===== config.mk =====
export PLATFORM = ihp-sg13g2
export DESIGN_NAME = bpu
export DESIGN_NICKNAME = d
export VERILOG_FILES = /design/src/rtl/bpu_pkg.sv /design/src/rtl/bpu_ctr.sv /design/src/rtl/bpu.sv
export SDC_FILE = /design/constraint.sdc
export NUM_CORES = 2
export LEC_CHECK = 0
export BUFFER_PORTS_ARGS = -buffer_cell sg13g2_buf_2
export CAP_MARGIN = 40
export CORE_ASPECT_RATIO = 1.75
export CORE_MARGIN = 20
export CORE_UTILIZATION = 55
export DETAILED_ROUTE_END_ITERATION = 6
export GPL_ROUTABILITY_DRIVEN = 0
export PLACE_DENSITY = 0.74
export SYNTH_ARGS = -nofsm -noshare
export SYNTH_HDL_FRONTEND = slang
export SYNTH_SLANG_ARGS = --single-unit

===== constraint.sdc =====
create_clock -name clk -period 2.4 [get_ports clk]
set_clock_uncertainty 0.1 [all_clocks]
set_input_delay 0.12 -clock clk [delete_from_list [all_inputs] [get_ports clk]]
set_output_delay 0.12 -clock clk [all_outputs]
set_load 0.02 [all_outputs]

===== src/rtl/bpu_pkg.sv =====
// Shared constants for the fetch-stage branch predictor.
// Update kinds, counter seeds and the PC bus width.
package bpu_pkg;

  localparam int PC_BUS = 32;

  typedef enum logic [1:0] {
    BPU_KIND_NONE = 2'd0,
    BPU_KIND_BR   = 2'd1,
    BPU_KIND_JUMP = 2'd2
  } bpu_kind_e;

  localparam logic [1:0] BPU_CTR_INIT  = 2'b01;
  localparam logic [1:0] BPU_CTR_ALLOC = 2'b10;
  localparam logic [1:0] BPU_CTR_JUMP  = 2'b11;

endpackage


===== src/rtl/bpu_ctr.sv =====
// 2-bit saturating counter next-value function.
// Pure combinational; used on the table update path.
module bpu_ctr (
  input  logic [1:0] ctr,
  input  logic       taken,
  output logic [1:0] nxt
);

  always_comb begin
    nxt = ctr;
    if (taken) begin
      if (ctr != 2'b11) nxt = ctr + 2'b01;
    end else begin
      if (ctr != 2'b00) nxt = ctr - 2'b01;
    end
  end

endmodule


===== src/rtl/bpu.sv =====
// Direct-mapped branch predictor with 2-bit counters.
// Combinational lookup, one-cycle update, stall-aware.
module bpu
  import bpu_pkg::*;
#(
  parameter int ENTRIES = 16,
  parameter int IDXW    = $clog2(ENTRIES),
  parameter int TAGW    = 30 - IDXW
) (
  input  logic              clk,
  input  logic              rst_n,
  input  logic              stop,
  input  logic [PC_BUS-1:0] pc_f,
  output logic              pred_taken,
  output logic [PC_BUS-1:0] npc_pred,
  input  logic              upd_valid,
  input  logic [1:0]        upd_kind,
  input  logic [PC_BUS-1:0] upd_pc,
  input  logic              upd_taken,
  input  logic [PC_BUS-1:0] upd_target,
  input  logic              upd_mispred,
  output logic [31:0]       cnt_branch,
  output logic [31:0]       cnt_mispred
);

  logic              valid_q  [ENTRIES];
  logic [TAGW-1:0]   tag_q    [ENTRIES];
  logic [PC_BUS-1:0] target_q [ENTRIES];
  logic [1:0]        ctr_q    [ENTRIES];

  logic [IDXW-1:0] idx;
  logic [TAGW-1:0] tag;
  logic            hit;

  assign idx = pc_f[IDXW+1:2];
  assign tag = pc_f[31:IDXW+2];
  assign hit = valid_q[idx] & (tag_q[idx] == tag);

  assign pred_taken = hit & ctr_q[idx][1];
  assign npc_pred   = pred_taken ? target_q[idx]
                                 : pc_f + 32'd4;

  logic [IDXW-1:0] uidx;
  logic [TAGW-1:0] utag;
  logic            uhit;
  logic            is_br;
  logic            is_jump;
  logic            accept;
  logic [1:0]      ctr_nxt;

  assign uidx    = upd_pc[IDXW+1:2];
  assign utag    = upd_pc[31:IDXW+2];
  assign uhit    = valid_q[uidx] & (tag_q[uidx] == utag);
  assign is_br   = upd_kind == BPU_KIND_BR;
  assign is_jump = upd_kind == BPU_KIND_JUMP;
  assign accept  = upd_valid & ~stop & (is_br | is_jump);

  bpu_ctr u_ctr (
    .ctr   (ctr_q[uidx]),
    .taken (upd_taken),
    .nxt   (ctr_nxt)
  );

  // Word-offset bits never select an entry.
  logic unused_lsb;
  assign unused_lsb = ^{pc_f[1:0], upd_pc[1:0]};

  always_ff @(posedge clk) begin
    if (!rst_n) begin
      for (int i = 0; i < ENTRIES; i++) begin
        valid_q[i]  <= 1'b0;
        tag_q[i]    <= '0;
        target_q[i] <= '0;
        ctr_q[i]    <= BPU_CTR_INIT;
      end
    end else if (accept) begin
      unique case (1'b1)
        is_jump: begin
          valid_q[uidx]  <= 1'b1;
          tag_q[uidx]    <= utag;
          target_q[uidx] <= upd_target;
          ctr_q[uidx]    <= BPU_CTR_JUMP;
        end
        is_br: begin
          if (uhit) begin
            ctr_q[uidx] <= ctr_nxt;
            if (upd_taken) target_q[uidx] <= upd_target;
          end else if (upd_taken) begin
            valid_q[uidx]  <= 1'b1;
            tag_q[uidx]    <= utag;
            target_q[uidx] <= upd_target;
            ctr_q[uidx]    <= BPU_CTR_ALLOC;
          end
        end
        default: ;
      endcase
    end
  end

  always_ff @(posedge clk) begin
    if (!rst_n) begin
      cnt_branch  <= '0;
      cnt_mispred <= '0;
    end else if (accept) begin
      cnt_branch <= cnt_branch + 32'd1;
      if (upd_mispred) cnt_mispred <= cnt_mispred + 32'd1;
    end
  end

endmodule


Yosys cells after proc, flatten, opt, wreduce, memory -nomap -nowiden
Memories as Yosys holds them, arrays and structs flattened.
Cells that the tools add are included.
{"block": "word_totals", "ram_bits": 976, "n_memories": 4, "word_cells": 78, "input_bits": 104, "regBits": 64, "out_inout_bits": 97}
{"block": "op_classes", "n_eq_ne": 5, "add_sub_neg": 5, "muxes": 43, "n_reduce_logical": 6, "bitwise_logic": 13}
{"name": "target_q", "depth": 16, "word_bits": 32, "rd": 1, "rd_ports_with_merged_regs": 0, "write_ports": 16, "line_no": "bpu.sv:28", "source": "logic [PC_BUS-1:0] target_q [ENTRIES];"}
{"name": "tag_q", "depth": 16, "word_bits": 26, "rd": 2, "rd_ports_with_merged_regs": 0, "write_ports": 16, "line_no": "bpu.sv:27", "source": "logic [TAGW-1:0] tag_q [ENTRIES];"}
{"name": "ctr_q", "depth": 16, "word_bits": 2, "rd": 2, "rd_ports_with_merged_regs": 0, "write_ports": 16, "line_no": "bpu.sv:29", "source": "logic [1:0] ctr_q [ENTRIES];"}
{"name": "valid_q", "depth": 16, "word_bits": 1, "rd": 2, "rd_ports_with_merged_regs": 0, "write_ports": 16, "line_no": "bpu.sv:26", "source": "logic valid_q [ENTRIES];"}
{"op": "32-bit 2-to-1 mux", "n": 4}
{"op": "32-bit by 1-bit adder with 32-bit output (second input constant)", "n": 2}
{"op": "26-bit == test", "n": 2}
{"op": "26-bit 2-to-1 mux", "n": 2}
{"op": "32-bit by 3-bit adder with 32-bit output (second input constant)", "n": 1}
{"op": "32-bit OR reduction", "n": 1}
{"op": "1-bit 2-to-1 mux", "n": 27}
{"op": "26-bit OR reduction", "n": 1}
{"op": "4-bit 2-to-1 mux", "n": 4}
{"op": "2-bit 2-to-1 mux", "n": 6}
{"op": "1-bit bitwise OR", "n": 7}
{"op": "1-bit bitwise AND", "n": 5}
{"op": "2-bit by 1-bit adder with 2-bit output (second input constant)", "n": 1}
{"op": "2-bit by 1-bit == test with 1-bit output (second input constant)", "n": 1}
{"op": "2-bit == test (second input constant)", "n": 1}
{"op": "2-bit != test (second input constant)", "n": 1}
{"op": "2-bit AND reduction", "n": 1}
{"op": "2-bit nonzero test", "n": 1}
{"op": "2-bit OR reduction", "n": 1}
{"op": "2-bit by 1-bit subtractor with 2-bit output (second input constant)", "n": 1}
{"op": "1-bit NOT", "n": 1}
{"op": "1-bit OR reduction", "n": 1}

Longest topological paths before layout
An unclocked memory read counts as a cell.
{"block": "logic_depth", "ltp_word": 12, "ltp_mapped": 20}

Modules after synthesis
Synthesis repeated with hierarchy kept, for this count alone.
{"block": "hier_totals", "hier_cells": 5915, "hier_area_um2": 108182.5}
{"mod": "bpu", "seq_area_each_um2": 50948.4, "area_per_inst_um2": 108128.0, "n_inst": 1, "cells_each": 5909}
{"mod": "bpu_ctr", "seq_area_each_um2": 0.0, "area_per_inst_um2": 54.4, "n_inst": 1, "cells_each": 6}

Worst setup path before layout
No wires, ideal clock.
{"block": "synth_path", "path_kind": "register to register", "startpoint": "register cnt_mispred[0]", "endpoint": "register cnt_mispred[31]", "n_path_buf": 6, "setup_slack_ns": 0.087, "setup_ns": 0.124, "arrival_ns": 2.089, "required_time_ns": 2.176, "synth_period_minus_slack_ns": 2.313, "path_stages_with_launch": 17, "cell_sequence": "dfrbpq_1 and2_1 and4_1 buf_2 and4_1 buf_8 and4_1 buf_8 nand4_1 buf_4 nor4_2 buf_8 nand4_1 buf_4 nor3_2 nand3_1 a21oi_2"}
{"block": "synth_between", "elab_chain_len": 1}
{"element": "from (decl)", "line_no": "bpu.sv:23", "source": "output logic [31:0] cnt_mispred"}
{"element": "from (signal assigned)", "line_no": "bpu.sv:106", "source": "if (upd_mispred) cnt_mispred <= cnt_mispred + 32'd1;"}
{"element": "32-bit by 1-bit adder with 32-bit output", "line_no": "bpu.sv:106"}
Every way passes these cells.
A chain may end at the register's enable or synchronous reset.

==> flow_summary_export.csv <==
group,metric,value,unit
worst_setup_path,cp_top_family,"buffers and inverters",
min_path,hold_path_depth,6,
clock_tree,clkLatencyLatePin,0.43,ns
detailed_routing,drt_iter0_markers,5789,
pwr,total_power,0.0445,W
worst_setup_path,timing.setup.critical_path_class,"register to output port",
floorplanning,ios,201,
final_layout,nNetsFinal,8796,
floorplanning,taps,0,
clock_tree,clockBufferDepth,4,
clock_tree,cts_made_buffers,179,
final_layout,fillers,8374,
worst_setup_path,cp-end-kind,"output port",
floorplanning,dieArea,0.242,mm2
worst_setup_path,crit_path_start_kind,"register",
final_layout,layout-drive-gt1-share,14.2,%
yosys,synth-seq-area-share,45.6,%
sta,period_minus_slack,2.71,ns
sta,worst_pin_slew,0.586,ns
placement,hpwlAfterDp,240,mm
floorplanning,initial_core_util,55.6,%
min_path,hold_path_class,"input pin to register",
grt,grt_overflow,0,
pwr,vdd_ir_drop_max,7640,uV
grt,grt_pass1_vias,54285,
yosys,yosysUniqueCellTypes,35,
clock_tree,cts.sinks,1040,
min_path,hp-start,"upd_valid",
worst_setup_path,required,2.18,ns
outcome,status,"finished with violations",
clock_tree,cts_tree,"built",
detailed_routing,ant_nets,0,
worst_setup_path,path_buf_inv,5,
pwr,leakage,4770,nW
sta,worst_slack,-0.306,ns
floorplanning,die_x,381,um
yosys,syn_inst,6553,
sta,period_share,113,%
clock_tree,htree_levels,5,
detailed_routing,metal2Wirelength,156,mm
clock_tree,root_buffer,"buf_16",
run,cap_violations,0,
sta,rsz0062_at_grt,"true",
min_path,whs_endpoint,"cnt_mispred[3]",
floorplanning,rows,156,
worst_setup_path,r2r_end,"tag_q[5][23]",
detailed_routing,top_layer_used,"Metal5",
detailed_routing,metal4_length,47.6,mm
sta,max_slew_margin,76.6,%
grt,antenna_found_initial,3,
sta,hold_viol,0,
detailed_routing,wl_metal3,114,mm
outcome,violations,"max-fanout violations, negative setup slack",
yosys,yosys_warnings,1,
yosys,syn_area_per_cell,17.0,um2
final_layout,multi_input_area,0.0539,mm2
worst_setup_path,slowest_stage,"o21ai_1",
sta,fin_hold_ws,0.131,ns
yosys,syn_area,0.112,mm2
detailed_routing,vias_per_cell,6.92,
floorplanning,die_h,636,um
final_layout,final-seq-area,0.0510,mm2
yosys,synth-seq-cells,1040,
grt,grt_pass1_wl,440,mm
clock_tree,clk_pin_slew,0.03,ns
worst_setup_path,critPathMaxFanout,6,
worst_setup_path,critPathArrivalTime,2.49,ns
worst_setup_path,r2r-start,"tag_q[10][14]",
pwr,power.density,310,mW/mm2
sta,finalSetupViolCount,476,
grt,track_usage,16.0,%
detailed_routing,drt_wl_total,318,mm
worst_setup_path,reg2reg_slack,-0.20,ns
floorplanning,core_area,0.201,mm2
detailed_routing,detail_route.wl_per_cell,36.6,um
sta,max_freq,370,MHz
final_layout,postLayoutCoreUtil,71.7,%
sta,drv_fanout,1,
worst_setup_path,slowest_delay,0.22,ns
worst_setup_path,reg2regPathDepth,15,
worst_setup_path,path_cells,"mux4_1, nor2b_1, a21oi_1, o21ai_1, buf_8, buf_2, o21ai_1, nor2b_1, nand4_1, nor4_2, buf_4, buf_4, mux2_2, buf_2",
final_layout,area_growth,28.9,%
sta,drv_slew,0,
placement,portBuffers,198,
detailed_routing,first_pass_iters,5,
grt,grt_max_degree,17,
detailed_routing,vias,60153,
detailed_routing,drt_drc_violations_left,0,
==> logic make-up after synthesis <==
family	count (synthesis)	synth area share (%)
and+or+nand+nor	2191	15.3
AOI/OAI and AO/OA	1843	15.6
DFF	1040	45.6
buffers and inverters	847	7.17
muxes	480	14.3
xor gates and xnor gates	151	1.96
other	1	0.00650
==> metal layers <==
metal   vias up  GRT usage [%]
Metal2    28285           41.5
Metal5        -              0
Metal1    27381              -
Metal4      128           3.84
Metal3     4359           20.7
==> Yosys cell counts <==
master / number / area, um2
o21ai_1: 986 / 8940
mux2_1: 114 / 2070
buf_4: 83 / 1200
nor3_1: 32 / 290
buf_1: 555 / 4030
nand3b_1: 4 / 50.8
buf_2: 70 / 635
nand2_1: 1598 / 11600
or2_1: 9 / 81.6
nand2b_1: 42 / 381
nand4_1: 35 / 381
nor4_2: 3 / 65.3
a21oi_1: 620 / 5620
nor2_1: 146 / 1060
and4_1: 16 / 232
nor2b_1: 28 / 254
and2_1: 162 / 1470
dfrbpq_1: 1040 / 50900
xor2_1: 46 / 668
nand3_1: 67 / 608
a22oi_1: 154 / 1670
buf_8: 65 / 1530
nor4_1: 30 / 327
nor3_2: 6 / 98.0
inv_1: 69 / 376
mux4_1: 366 / 13900
or4_1: 1 / 14.5
xnor2_1: 105 / 1520
and3_1: 8 / 102
a21oi_2: 1 / 14.5
a221oi_1: 60 / 871
buf_16: 5 / 227
a21o_1: 22 / 279
tiehi: 1 / 7.26
or3_1: 4 / 50.8
==> worst max path at each step <==
stage | from | end | slack, ns | cells after the start
6_report | tag_q[4][5] | npc_pred[4] | -0.31 | 14
2_1_floorplan | cnt_mispred[0] | cnt_mispred[31] | 0.09 | 16
3_5_place_dp | pc_f[2] | npc_pred[5] | -0.74 | 14
3_3_place_gp | pc_f[4] | npc_pred[4] | -0.77 | 14
5_1_grt | tag_q[3][10] | npc_pred[25] | -0.51 | 13
4_1_cts | tag_q[11][14] | npc_pred[25] | -0.41 | 13
==> flip-flops by register name, indices dropped and copies added, names as in the netlist <==
signal and count:
ctr_q 32, valid_q 16, cnt_mispred 32, tag_q 416
cnt_branch 32, target_q 512
==> area by class of cell <==
type / count / share of cell area [%]
Multi-Input combinational cell: 4665 / 37.4
Sequential cell: 1040 / 35.4
Timing Repair Buffer: 1697 / 15.9
Clock buffer: 181 / 5.71
Tie cell: 1040 / 5.25
Inverter: 69 / 0.261
Antenna cell: 1 / 0.00378
==> cells in the final DEF (no fill, tap or decap), types with 209 or more instances in the layout <==
master / instances
buf_8: 209
buf_2: 376
buf_1: 833
nand2_1: 1594
o21ai_1: 986
buf_16: 321
mux4_1: 366
dfrbpq_1: 1013
tiehi: 1040
a21oi_1: 427
==> worst register-to-register path, stage delays in order (launching register included) <==
cell and delay [ns]:
dfrbpq_1 0.20, mux4_1 0.21, mux2_1 0.17, xnor2_1 0.16, buf_4 0.13, nor4_2 0.20
a22oi_1 0.18, nor4_2 0.24, buf_2 0.19, buf_8 0.12, a21oi_2 0.07, buf_8 0.13
buf_16 0.10, buf_1 0.12, a21oi_1 0.12, o21ai_1 0.06
==> per-stage QoR <==
step           area [um2]  setup WS, ns  cells  TNS, ns
2_1_floorplan      119000        0.0869   7592        0
3_3_place_gp       128000        -0.766   8374  -318.17
3_5_place_dp       128000        -0.738   8377  -314.13
4_1_cts            139000        -0.411   8645   -12.69
5_1_grt            144000        -0.509   8693   -76.24
6_report           144000        -0.306   8693   -47.40
==> where the power goes <==
| group | switching (W) | internal [W] |
|---|---|---|
| sequential | 0.000213 | 0.0240 |
| combinational | 0.00198 | 0.00174 |
| clock | 0.00565 | 0.0110 |
| total | 0.00785 | 0.0367 |
==> timing repair <==
action	4_1_cts	5_1_grt
setup buffers	25	54
setup endpoints to repair	491	491
resized for setup	125	494
hold buffers	66	2
pin swaps	30	255
endpoints found under the hold margin	610	4
Power figures use the tool's default switching activity.
